### src/rtl/serial_addsub.sv
// Bit-serial adder/subtractor: one full-adder step per clock, LSB first.
// Define SERIAL_ADDSUB_OVF_EN to build the signed-overflow flag; otherwise ovf is tied low.
module serial_addsub #(
  parameter int unsigned WIDTH = 16
) (
  input  logic             clk,
  input  logic             rst,
  input  logic             start,
  input  logic             sub,
  input  logic [WIDTH-1:0] data_a,
  input  logic [WIDTH-1:0] data_b,
  output logic [WIDTH-1:0] sum,
  output logic             cout,
  output logic             ovf,
  output logic             busy,
  output logic             done
);

  localparam int unsigned CntW = $clog2(WIDTH + 1);

  typedef enum logic [1:0] {StIdle, StLoad, StShift, StDone} state_e;

  state_e           state_q;
  logic [WIDTH-1:0] a_cap_q, b_cap_q;
  logic             sub_cap_q;
  logic [WIDTH-1:0] a_sh_q, b_sh_q, res_q;
  logic             carry_q;
  logic [CntW-1:0]  cnt_q;
  logic             cout_q, busy_q, done_q;
  logic             fa_s, fa_c;

  assign fa_s = a_sh_q[0] ^ b_sh_q[0] ^ carry_q;
  assign fa_c = (a_sh_q[0] & b_sh_q[0]) | (carry_q & (a_sh_q[0] ^ b_sh_q[0]));

`ifdef SERIAL_ADDSUB_OVF_EN
  logic ovf_q;
  assign ovf = ovf_q;
`else
  assign ovf = 1'b0;
`endif

  always_ff @(posedge clk or posedge rst) begin
    if (rst) begin
      state_q   <= StIdle;
      a_cap_q   <= '0;
      b_cap_q   <= '0;
      sub_cap_q <= 1'b0;
      a_sh_q    <= '0;
      b_sh_q    <= '0;
      res_q     <= '0;
      carry_q   <= 1'b0;
      cnt_q     <= '0;
      cout_q    <= 1'b0;
      busy_q    <= 1'b0;
      done_q    <= 1'b0;
`ifdef SERIAL_ADDSUB_OVF_EN
      ovf_q     <= 1'b0;
`endif
    end else begin
      unique case (state_q)
        StIdle: begin
          if (start) begin
            a_cap_q   <= data_a;
            b_cap_q   <= data_b;
            sub_cap_q <= sub;
            busy_q    <= 1'b1;
            state_q   <= StLoad;
          end
        end
        StLoad: begin
          // Subtraction is A + ~B + 1: invert B and seed the carry with 1.
          a_sh_q  <= a_cap_q;
          b_sh_q  <= sub_cap_q ? ~b_cap_q : b_cap_q;
          carry_q <= sub_cap_q;
          res_q   <= '0;
          cout_q  <= 1'b0;
`ifdef SERIAL_ADDSUB_OVF_EN
          ovf_q   <= 1'b0;
`endif
          cnt_q   <= CntW'(WIDTH);
          state_q <= StShift;
        end
        StShift: begin
          res_q   <= {fa_s, res_q[WIDTH-1:1]};
          a_sh_q  <= a_sh_q >> 1;
          b_sh_q  <= b_sh_q >> 1;
          carry_q <= fa_c;
          cnt_q   <= cnt_q - CntW'(1);
          if (cnt_q == CntW'(1)) begin
            cout_q  <= fa_c;
`ifdef SERIAL_ADDSUB_OVF_EN
            // carry_q is the carry into the MSB on this last step.
            ovf_q   <= carry_q ^ fa_c;
`endif
            done_q  <= 1'b1;
            state_q <= StDone;
          end
        end
        StDone: begin
          done_q  <= 1'b0;
          busy_q  <= 1'b0;
          state_q <= StIdle;
        end
        default: state_q <= StIdle;
      endcase
    end
  end

  assign sum  = res_q;
  assign cout = cout_q;
  assign busy = busy_q;
  assign done = done_q;

endmodule
### config.mk
export PLATFORM = asap7
export DESIGN_NAME = serial_addsub
export DESIGN_NICKNAME = d
export VERILOG_FILES = /design/src/rtl/serial_addsub.sv
export SDC_FILE = /design/constraint.sdc
export NUM_CORES = 1
export LEC_CHECK = 0
export ABC_AREA = 0
export ABC_CLOCK_PERIOD_IN_PS = 575
export BUFFER_PORTS_ARGS = -buffer_cell BUFx4_ASAP7_75t_R
export CELL_PAD_IN_SITES_DETAIL_PLACEMENT = 0
export CELL_PAD_IN_SITES_GLOBAL_PLACEMENT = 1
export CORE_MARGIN = 1.5
export CORE_UTILIZATION = 45
export CORNER = TC
export DETAILED_ROUTE_END_ITERATION = 10
export PLACE_DENSITY_LB_ADDON = 0.1
export SETUP_SLACK_MARGIN = 20.0
export SYNTH_ARGS = -nofsm -noshare
export SYNTH_HDL_FRONTEND = slang
export SYNTH_SLANG_ARGS = --single-unit
### constraint.sdc
# times in ps, capacitances in fF
create_clock -name clk -period 575 [get_ports clk]
set_clock_uncertainty 20 [all_clocks]
set_input_delay 86.25 -clock clk [delete_from_list [all_inputs] [get_ports clk]]
set_output_delay 86.25 -clock clk [all_outputs]
set_load 1 [all_outputs]
### asap7_excerpts/config.mk
# From asap7/config.mk (excerpt)
# The design's config.mk overrides what is set with ?=.
export DONT_USE_CELLS          = *x1p*_ASAP7* *xp*_ASAP7*
export DONT_USE_CELLS          += SDF* ICG*
export IO_PLACER_H             ?= M4
export IO_PLACER_V             ?= M5
export PLACE_DENSITY ?= 0.60
export MIN_ROUTING_LAYER       ?= M2
export MIN_CLK_ROUTING_LAYER   ?= M4
export MAX_ROUTING_LAYER       ?= M7
### asap7_excerpts/tech.lef
# From asap7/lef/asap7_tech_1x_201209.lef (excerpt)
LAYER M2
  TYPE ROUTING ;
  DIRECTION HORIZONTAL ;
  WIDTH 0.018 ;
  PITCH 0.045 0.036 ;
END M2
LAYER M3
  TYPE ROUTING ;
  DIRECTION VERTICAL ;
  PITCH 0.036 ;
  WIDTH 0.018 ;
END M3
LAYER M4
  TYPE ROUTING ;
  DIRECTION HORIZONTAL ;
  PITCH 0.048 ;
  WIDTH 0.024 ;
END M4
LAYER M5
  TYPE ROUTING ;
  DIRECTION VERTICAL ;
  PITCH 0.048 ;
  WIDTH 0.024 ;
END M5
LAYER M6
  TYPE ROUTING ;
  DIRECTION HORIZONTAL ;
  PITCH 0.064 ;
  WIDTH 0.032 ;
END M6
LAYER M7
  TYPE ROUTING ;
  DIRECTION VERTICAL ;
  PITCH 0.064 ;
  WIDTH 0.032 ;
  TYPE ROUTING ;
  DIRECTION VERTICAL ;
END M7
# From asap7/lef/asap7sc7p5t_28_R_1x_220121a.lef (excerpt)
SITE asap7sc7p5t
  CLASS CORE ;
  SIZE 0.054 BY 0.270 ;
END asap7sc7p5t
### asap7_excerpts/setRC.tcl
# From asap7/setRC.tcl (excerpt)
# kohm/um and fF/um, for estimates until the routed wires are extracted.
set_layer_rc -layer M2 -resistance 4.62311E-02 -capacitance 1.84542E-01
set_layer_rc -layer M3 -resistance 3.63251E-02 -capacitance 1.53955E-01
set_layer_rc -layer M4 -resistance 2.03083E-02 -capacitance 1.89434E-01
set_layer_rc -layer M5 -resistance 1.93005E-02 -capacitance 1.71593E-01
set_layer_rc -layer M6 -resistance 1.18619E-02 -capacitance 1.76146E-01
set_layer_rc -layer M7 -resistance 1.25311E-02 -capacitance 1.47030E-01
set_wire_rc -signal -resistance 3.23151E-02 -capacitance 1.73323E-01
set_wire_rc -clock -resistance 5.13971E-02 -capacitance 1.44549E-01
### asap7_excerpts/cells.lib
/* An excerpt, not the whole library; the values are those that the flow read. It holds, for a
   selection of cell families, the type with the most total area after synthesis (run 1). It also
   covers part of the worst setup path after layout (run 1). Delay tables are given for some arcs of
   that path. The other tables are samples, cut to their first index points. All files have the
   units and conditions of the first. Other cells, attributes and tables are omitted. */
/* asap7/lib/NLDM/asap7sc7p5t_INVBUF_RVT_TT_nldm_220122.lib.gz */
library (asap7sc7p5t_INVBUF_RVT_TT_nldm_211120) {
  delay_model : table_lookup;
  capacitive_load_unit (1,ff);
  leakage_power_unit : "1pW";
  time_unit : "1ps";
  voltage_unit : "1V";
  nom_temperature : 25;
  nom_voltage : 0.7;
  operating_conditions (PVT_0P7V_25C) {
    process : 1;
    temperature : 25;
    voltage : 0.7;
  }
  lu_table_template (delay_template_7x7_x1) {
    variable_1 : input_net_transition;
    variable_2 : total_output_net_capacitance;
  }
  cell (BUFx6f_ASAP7_75t_R) {
    area : 0.1458;
    pin (Y) {
      direction : output;
      function : "A";
      timing () {
        related_pin : "A";
        timing_sense : positive_unate;
        timing_type : combinational;
        cell_rise (delay_template_7x7_x1) {
          index_1 ("5, 10, 20, 40, 80, 160, 320");
          index_2 ("2.88, 5.76, 11.52, 23.04, 46.08, 92.16, 184.32");
          values ( \
            "14.6889, 17.1104, 21.3629, 29.3102, 44.8283, 75.684, 137.297", \
            "16.4199, 18.8364, 23.095, 31.0416, 46.5694, 77.4367, 139.047", \
            "19.7255, 22.1322, 26.3731, 34.3126, 49.7557, 80.5637, 142.182", \
            "24.7103, 27.1907, 31.4782, 39.4574, 54.9336, 85.8037, 147.427", \
            "31.5073, 34.1041, 38.4662, 46.4557, 61.9693, 92.7839, 154.335", \
            "40.4254, 43.3018, 47.886, 55.9021, 71.342, 102.21, 164.215", \
            "51.7087, 55.0676, 60.1395, 68.4044, 83.7605, 114.497, 176.085" \
          );
        }
      }
    }
    pin (A) {
      direction : input;
      capacitance : 1.20287;
    }
  }
}
/* asap7/lib/NLDM/asap7sc7p5t_OA_RVT_TT_nldm_211120.lib.gz */
library (asap7sc7p5t_OA_RVT_TT_nldm_211120) {
  cell (OA21x2_ASAP7_75t_R) {
    area : 0.10206;
    leakage_power () {
      value : 177.822;
    }
    pin (Y) {
      direction : output;
      function : "(A1 * B) + (A2 * B)";
    }
    pin (A1) {
      direction : input;
      capacitance : 0.554684;
    }
    pin (A2) {
      direction : input;
      capacitance : 0.584891;
    }
    pin (B) {
      direction : input;
      capacitance : 0.572654;
    }
  }
}
/* asap7/lib/NLDM/asap7sc7p5t_SEQ_RVT_TT_nldm_220123.lib */
library (asap7sc7p5t_SEQ_RVT_TT_nldm_220123) {
  lu_table_template (delay_template_7x7) {
    variable_1 : input_net_transition;
    variable_2 : total_output_net_capacitance;
  }
  power_lut_template (passive_power_template_7x1) {
    variable_1 : input_transition_time;
  }
  cell (DFFASRHQNx1_ASAP7_75t_R) {
    area : 0.37908;
    leakage_power () {
      value : 288.555;
    }
    pin (QN) {
      direction : output;
      function : "IQN";
      timing () {
        related_pin : "CLK";
        timing_sense : non_unate;
        timing_type : rising_edge;
        cell_fall (delay_template_7x7) {
          index_1 ("5, 10, 20, 40, 80, 160, 320");
          index_2 ("0.72, 1.44, 2.88, 5.76, 11.52, 23.04, 46.08");
          values ( \
            "52.3163, 58.133, 67.2161, 80.6453, 102.26, 141.037, 216.121", \
            "54.0278, 59.8579, 68.9454, 82.3745, 103.994, 142.767, 217.848", \
            "57.3852, 63.2169, 72.3062, 85.7377, 107.359, 146.133, 221.215", \
            "63.0432, 68.8819, 77.9739, 91.4094, 113.046, 151.79, 226.828", \
            "71.2421, 77.1001, 86.1947, 99.6339, 121.274, 160.028, 235.072", \
            "82.509, 88.3227, 97.4044, 110.844, 132.466, 171.227, 246.26", \
            "97.6352, 103.419, 112.47, 125.896, 147.549, 186.348, 261.403" \
          );
        }
      }
    }
    pin (CLK) {
      direction : input;
      capacitance : 0.462899;
      internal_power () {
        when : "(!D * !RESETN * !SETN * !QN)";
        rise_power (passive_power_template_7x1) {
          index_1 ("5, 10");
          values ( \
            "0.267014, 0.264108" \
          );
        }
      }
    }
    pin (D) {
      direction : input;
      capacitance : 0.561679;
    }
    pin (RESETN) {
      direction : input;
      capacitance : 0.73979;
    }
    pin (SETN) {
      direction : input;
      capacitance : 1.07945;
    }
    ff (IQN,IQNN) {
      clear : "!SETN";
      clocked_on : "CLK";
      next_state : "!D";
      preset : "!RESETN";
    }
  }
}
/* asap7/lib/NLDM/asap7sc7p5t_SIMPLE_RVT_TT_nldm_211120.lib.gz */
library (asap7sc7p5t_SIMPLE_RVT_TT_nldm_211120) {
  lu_table_template (delay_template_7x7_x1) {
    variable_1 : input_net_transition;
    variable_2 : total_output_net_capacitance;
  }
  cell (NAND2x1_ASAP7_75t_R) {
    area : 0.08748;
    leakage_power () {
      value : 91.2355;
    }
    pin (Y) {
      direction : output;
      function : "(!A) + (!B)";
    }
    pin (A) {
      direction : input;
      capacitance : 0.990183;
    }
    pin (B) {
      direction : input;
      capacitance : 0.990331;
    }
  }
  cell (NAND2x2_ASAP7_75t_R) {
    area : 0.1458;
    pin (Y) {
      direction : output;
      function : "(!A) + (!B)";
      timing () {
        related_pin : "A";
        timing_sense : negative_unate;
        timing_type : combinational;
        cell_rise (delay_template_7x7_x1) {
          index_1 ("5, 10, 20, 40, 80, 160, 320");
          index_2 ("1.44, 2.88, 5.76, 11.52, 23.04, 46.08, 92.16");
          values ( \
            "10.308, 13.3441, 19.0595, 30.568, 53.4593, 99.1586, 190.513", \
            "12.0015, 14.9962, 20.89, 32.3737, 55.2773, 100.898, 192.259", \
            "15.6461, 18.69, 24.5359, 36.0475, 58.9927, 104.532, 195.885", \
            "21.1904, 25.2834, 32.0861, 43.7188, 66.3631, 112.205, 203.298", \
            "28.903, 34.6813, 43.8463, 58.3173, 81.7271, 126.992, 217.873", \
            "40.2223, 47.9293, 60.3941, 80.5302, 110.895, 157.637, 248.58", \
            "56.9282, 67.1518, 84.3181, 111.403, 153.341, 214.891, 310.729" \
          );
        }
      }
    }
    pin (A) {
      direction : input;
      capacitance : 1.92205;
    }
    pin (B) {
      direction : input;
      capacitance : 2.03952;
    }
  }
}
# Cells and area after synthesis (run 1), for the excerpt's cell types
# synth_cell_usage
cell	count	total_area_um2
DFFASRHQNx1	92	34.875
NAND2x1	66	5.774
OA21x2	50	5.103
BUFx6f	7	1.021
NAND2x2	1	0.146
other types (31)	229	22.774
all cells	445	69.692

# Cell delays on the worst setup path of the routed design (run 1)
# Extracted parasitics: loads include the wires, and delays are computed at the effective capacitance, not at the whole load.
# layout_launch
kind	reg-to-reg
launch_clock_arrival_ps	65.8
# layout_arcs
cell	pins	edge_in_out	wire_delay_in_ps	input_transition_ps	fanout	output_load_fF	cell_delay_ps	out_arrival_ps
DFFASRHQNx1	CLK -> QN	rise -> fall	0.0	26.5	11	11.84	109.7	175.5
BUFx3	A -> Y	fall -> fall	0.9	98.6	15	12.39	53.2	229.6
NAND2x2	A -> Y	fall -> rise	2.7	37.3	21	19.50	57.1	289.4
BUFx6f	A -> Y	rise -> rise	3.5	99.2	45	39.86	51.9	344.7
OA21x2	A2 -> Y	rise -> rise	18.7	90.3	1	0.61	36.5	399.9
# layout_path_end
t_arrival_ps	400.0
t_required_ps	604.4
slack_ps	204.4

==> results of run 1 <==
==> layout make-up <==
type | instances | area, um2
tie cells | 93 | 4.07
inverters | 48 | 2.22
clock inverters | 1 | 0.0729
fillers | 843 | 70.1
clock buffers | 15 | 2.01
well taps | 90 | 2.62
multi-input cells | 270 | 28.8
flip-flops and latches | 92 | 34.9
repair buffers | 60 | 6.09
==> kinds of logic after synthesis <==
| group | synth area share, % |
|---|---|
| fa+ha+maj | 0.293 |
| buf+inv | 8.51 |
| xor+xnor | 3.91 |
| compound gates | 24.7 |
| flops | 50.0 |
| other cells | 0.126 |
| simple gates | 12.4 |
==> sequential cells by signal (all words and copies together) (netlist names) <==
register   count
b_cap_q       16
a_sh_q        16
sum           16
state_q        2
a_cap_q       16
cout           1
cnt_q          5
sub_cap_q      1
done           1
busy           1
carry_q        1
b_sh_q        16
==> final timing paths <==
check	startpoint	to	slack (ps)
min reg2reg	a_sh_q[9]$_DFFE_PP0P_	a_sh_q[9]$_DFFE_PP0P_	35
min in group asynchronous	rst	sum[10]$_DFFE_PP0P_	47
max	state_q[0]$_DFFE_PP0P_	a_cap_q[3]$_DFFE_PP0P_	204
max in group asynchronous	rst	b_cap_q[2]$_DFFE_PP0P_	366
max reg2reg	state_q[0]$_DFFE_PP0P_	a_cap_q[3]$_DFFE_PP0P_	204
min	data_a[7]	a_cap_q[7]$_DFFE_PP0P_	26
==> synthesized netlist by cell type (4+ instances only) <==
cell	count
BUFx2	13
AND2x2	4
NAND2x1	66
BUFx6f	7
OR2x2	7
AND3x1	5
OA21x2	50
OA211x2	33
AOI21x1	26
AO21x1	24
BUFx3	6
AO22x1	15
INVx1	45
DFFASRHQNx1	92
BUFx4f	4
XOR2x2	15
==> power breakdown <==
part / leakage (nW) / internal, mW / switching, mW
sequential: 16.7 / 0.331 / 0.0803
clock: 2.75 / 0.0669 / 0.0626
combinational: 31.7 / 0.289 / 0.239
==> layer usage <==
metal  up-vias  global-route usage (%)
M7           -                       0
M6           0                       0
M5           0                    2.42
M4          48                    2.24
M3         170                    11.8
M2        2440                    14.6
M1        1645                       -
==> impl_metrics.json, run 1 <==
{
  "arrival_ps": 400,
  "mostFrequentLayoutCells": "92 x DFFASRHQNx1, 92 x TIEHIx1, 66 x NAND2x1",
  "cts_tree": "done",
  "final_hold_viol_count": 0,
  "first_global_vias": 4096,
  "slew_margin_rel_pct": 34.5,
  "routed_wirelength_um": 1200,
  "flip_flop_and_latch_count_after_synthesis": 92,
  "timing.critical_path.fanout_max": 45,
  "yosys.area.top_type": "DFFASRHQNx1",
  "yosysWarnings": 1,
  "post-dp-hpwl_um": 809,
  "critical_path.top_delay_family": "flip-flops",
  "postSynth.asyncResetShare_pct": 100,
  "critPathKind": "flop to flop",
  "grt_pass1_wl_um": 2010,
  "setup.worst_path.start_class": "flop",
  "area_of_the_die_um2": 239,
  "required_ps": 604,
  "routabilityCongestion": 0.515,
  "ctsHoldBuffers": 0,
  "layout_min_cycle_time_ps": 371,
  "synthTopCellsByArea": "DFFASRHQNx1 50%, NAND2x1 8.3%, OA21x2 7.3%",
  "die_w_um": 15.4,
  "cts_buffers": 9,
  "timing_max_transition_violations_final": 0,
  "grt_remaining_overflow": 0,
  "floorplan.rows": 45,
  "detail_route.iter0.violations": 151,
  "detailedPlace.worstSlack_ps": 217,
  "power.density_cell_area_nw_per_um2": 13200,
  "drc": 0,
  "worstHoldPathType": "input port to flop",
  "m3WireLength_um": 567,
  "route.top_layer_used": "M5",
  "synthToLayoutAreaGrowth_pct": 15.9,
  "clock_sinks": 92,
  "tns_ps": 0,
  "totalPowerFinal_mw": 1.07,
  "timing.critical_path.slowest_cell_delay_ps": 110,
  "wl_m2_um": 496,
  "tightest_slew_ps": 210,
  "final-instance-count-excl-fill": 669,
  "postSynthCellCount": 445,
  "largest_net_degree_at_the_start_of_global_routing": 75,
  "clock_pin_slew_reported_for_the_worst_setup_and_hold_paths_after_clock_tree_synthesis_ps": 27,
  "outcome": "finished, final reports clean",
  "pin_count": 56,
  "cts.root.buffer_cell": "BUFx4",
  "fmax_mhz": 2700,
  "worst_hold_slack_ps": 26.0,
  "layout_worst_path_cycle_share_pct": 64.5,
  "place.detailed.instances": 653,
  "die_h_um": 15.4,
  "r2r.worst_path.cells": 4,
  "cp_num_cells": 4,
  "power.static_leakage_nw": 51.2,
  "first_pass_iters": 4,
  "synth_seq_area_share_pct": 50.0,
  "cpMaxStageDelayCell": "DFFASRHQNx1",
  "setup_viol_count_final": 0,
  "ys_types": 36,
  "number_of_nets_with_antenna_violations_after_detailed_routing": 0,
  "grt_util_all_layers_pct": 6.31,
  "core-area_um2": 151,
  "routed_wire_length_per_instance_um": 1.79,
  "h-tree-depth": 3,
  "cts.path.max_buffers": 2,
  "worstPathCellList": "BUFx3, NAND2x2, BUFx6f, OA21x2",
  "cts-resized-gates": 0,
  "max-cap-violations": 0,
  "end_kind": "flop",
  "min_delay_path_depth": 2,
  "cp.buffers_inverters": 2,
  "netlist.area_leader.share_pct": 50.0,
  "synth.cell_area_um2": 69.7,
  "post-route-util_pct": 53.5,
  "final_layout_size_suffix_gt1_share_pct": 34.0,
  "via_per_inst": 6.43,
  "post_synth.cell_area_avg_um2": 0.157,
  "postCtsSetupRepairBufs": 0,
  "m4RoutedLength_um": 93,
  "ys_dominant_reg_cell": "DFFASRHQNx1",
  "number_of_buffers_added_on_ports": 54,
  "placedInstanceArea_um2": 78.7,
  "worst_vdd_drop_mv": 2.83,
  "via_count": 4303,
  "fin_nets": 611,
  "grt_setup_unrepaired": "false",
  "antenna_cells_inserted": 0,
  "initial_core_utilization_pct": 46.2,
  "postLayoutCellArea_um2": 80.8,
  "worst_skew_pair.late_latency_ps": 66,
  "final_critical_path_setup_slack_ps": 204
}
Power figures use the tool's default switching activity.
==> run 2, diff against run 1 <==
--- a/config.mk
+++ b/config.mk
@@ -6,7 +6,7 @@
 export NUM_CORES = 1
 export LEC_CHECK = 0
 export ABC_AREA = 0
-export ABC_CLOCK_PERIOD_IN_PS = 575
+export ABC_CLOCK_PERIOD_IN_PS = 370
 export BUFFER_PORTS_ARGS = -buffer_cell BUFx4_ASAP7_75t_R
 export CELL_PAD_IN_SITES_DETAIL_PLACEMENT = 0
 export CELL_PAD_IN_SITES_GLOBAL_PLACEMENT = 1
==> constraint.sdc (replaced) <==
# times in ps, capacitances in fF
create_clock -name clk -period 370 [get_ports clk]
set_clock_uncertainty 20 [all_clocks]
set_input_delay 55.5 -clock clk [delete_from_list [all_inputs] [get_ports clk]]
set_output_delay 55.5 -clock clk [all_outputs]
set_load 1 [all_outputs]
==> impl_metrics.json, run 2 (synthesis gave the netlist of run 1 again) <==
{
  "timing_max_transition_violations_final": 0,
  "via_count": 4502,
  "area_of_the_die_um2": 239,
  "setup_viol_count_final": 0,
  "placedInstanceArea_um2": 79.3,
  "core-area_um2": 151,
  "required_ps": 399,
  "routed_wirelength_um": 1200,
  "setup.worst_path.start_class": "flop",
  "routed_wire_length_per_instance_um": 1.69,
  "floorplan.rows": 45,
  "mostFrequentLayoutCells": "92 x DFFASRHQNx1, 92 x TIEHIx1, 66 x NAND2x1",
  "final_layout_size_suffix_gt1_share_pct": 38.1,
  "slew_margin_rel_pct": 52.8,
  "grt_util_all_layers_pct": 6.25,
  "grt_setup_unrepaired": "false",
  "initial_core_utilization_pct": 46.2,
  "worstHoldPathType": "input port to asynchronous set/reset pin",
  "power_frac_comb_pct": 50.5,
  "number_of_buffers_added_on_ports": 54,
  "clock_sinks": 92,
  "layout_worst_path_cycle_share_pct": 78.3,
  "cts.path.max_buffers": 2,
  "final-instance-count-excl-fill": 707,
  "p_clk_share_pct": 11.9,
  "postLayoutCellArea_um2": 83.8,
  "worst_vdd_drop_mv": 4.02,
  "detail_route.iter0.violations": 96,
  "power.density_cell_area_nw_per_um2": 19900,
  "cellInternalPower_mw": 1.08,
  "routabilityCongestion": 0.528,
  "place.detailed.instances": 658,
  "number_of_nets_with_antenna_violations_after_detailed_routing": 0,
  "grt_remaining_overflow": 0,
  "cts_buffers": 9,
  "tightest_slew_ps": 151,
  "end_kind": "flop",
  "die_w_um": 15.4,
  "drc": 0,
  "arrival_ps": 319,
  "clock_pin_slew_reported_for_the_worst_setup_and_hold_paths_after_clock_tree_synthesis_ps": 26,
  "postCtsSetupRepairBufs": 0,
  "power.static_leakage_nw": 54.5,
  "critPathKind": "flop to flop",
  "first_global_vias": 4208,
  "power_switching_share_pct": 35.5,
  "largest_net_degree_at_the_start_of_global_routing": 54,
  "cts_tree": "done",
  "first_pass_iters": 4,
  "totalPowerFinal_mw": 1.67,
  "fmax_mhz": 3450,
  "cpMaxStageDelayCell": "DFFASRHQNx1",
  "via_per_inst": 6.37,
  "timing.critical_path.fanout_max": 18,
  "rrSetupSlack_ps": 80,
  "cts-resized-gates": 0,
  "grt_pass1_wl_um": 1990,
  "worst_hold_slack_ps": 0.192,
  "cp.buffers_inverters": 2,
  "critical_path.top_delay_family": "flip-flops",
  "worstPathCellList": "INVx4, AND2x4, NOR2x2, INVx2, OA21x2",
  "layout_min_cycle_time_ps": 290,
  "pin_count": 56,
  "worst_skew_pair.late_latency_ps": 65,
  "ctsHoldBuffers": 33,
  "cts.root.buffer_cell": "BUFx4",
  "max-cap-violations": 0,
  "final.fill_count": 817,
  "timing.critical_path.slowest_cell_delay_ps": 97,
  "outcome": "finished, final reports clean",
  "seq_power_share_pct": 37.6,
  "cp_num_cells": 5,
  "fin_nets": 649,
  "post-dp-hpwl_um": 815,
  "tns_ps": 0,
  "final_hold_viol_count": 0,
  "synthToLayoutAreaGrowth_pct": 20.3,
  "antenna_cells_inserted": 0,
  "p_switching_uw": 592,
  "h-tree-depth": 3,
  "die_h_um": 15.4,
  "r2r.worst_path.cells": 5
}
[run 2: metal layers]
layer	track usage, %	routed length [um]	up-vias
M7	0	0	-
M6	0	0	0
M1	-	-	1721
M2	14.5	495	2529
M4	1.96	96	41
M3	11.7	561	211
M5	2.57	44	0
[run 2: power groups by stage]
stage	registers, mW	clock network [mW]	logic, mW
2_1_floorplan	0.611	0	0.785
6_report	0.627	0.199	0.843
3_3_place_gp	0.636	0	0.834
5_1_grt	0.638	0.213	0.890
4_1_cts	0.628	0.205	0.848
3_5_place_dp	0.637	0	0.840
[run 2: area by class of cell]
type                       count  area, um2  share of cell area, %
tie                           93       4.07                   4.85
tap                           90       2.62                   3.13
clock inverter                 1     0.0729                 0.0870
clock buffer                  15       2.01                   2.40
timing repair buffer          98       9.17                   10.9
inverter                      48       2.22                   2.64
multi-input combinational    270       28.8                   34.3
sequential                    92       34.9                   41.6
[run 2: stage by stage]
stage	utilization, %	setup slack (ps)
final	55.6	80.3
after global routing	55.6	71.8
after CTS	55.6	79.8
after detailed placement	52.6	86.1
after global placement	52.6	89.7
after floorplan	-	51.8
[run 2: path summary, 6_finish.rpt]
check / startpoint / end
min reg2reg: a_sh_q[8]$_DFFE_PP0P_ / a_sh_q[8]$_DFFE_PP0P_
max: state_q[0]$_DFFE_PP0P_ / carry_q$_DFFE_PP0P_
max reg2reg: state_q[0]$_DFFE_PP0P_ / carry_q$_DFFE_PP0P_
min: rst / sum[8]$_DFFE_PP0P_
max in group asynchronous: rst / cnt_q[0]$_DFFE_PP0P_
min in group clk: data_a[4] / a_cap_q[4]$_DFFE_PP0P_
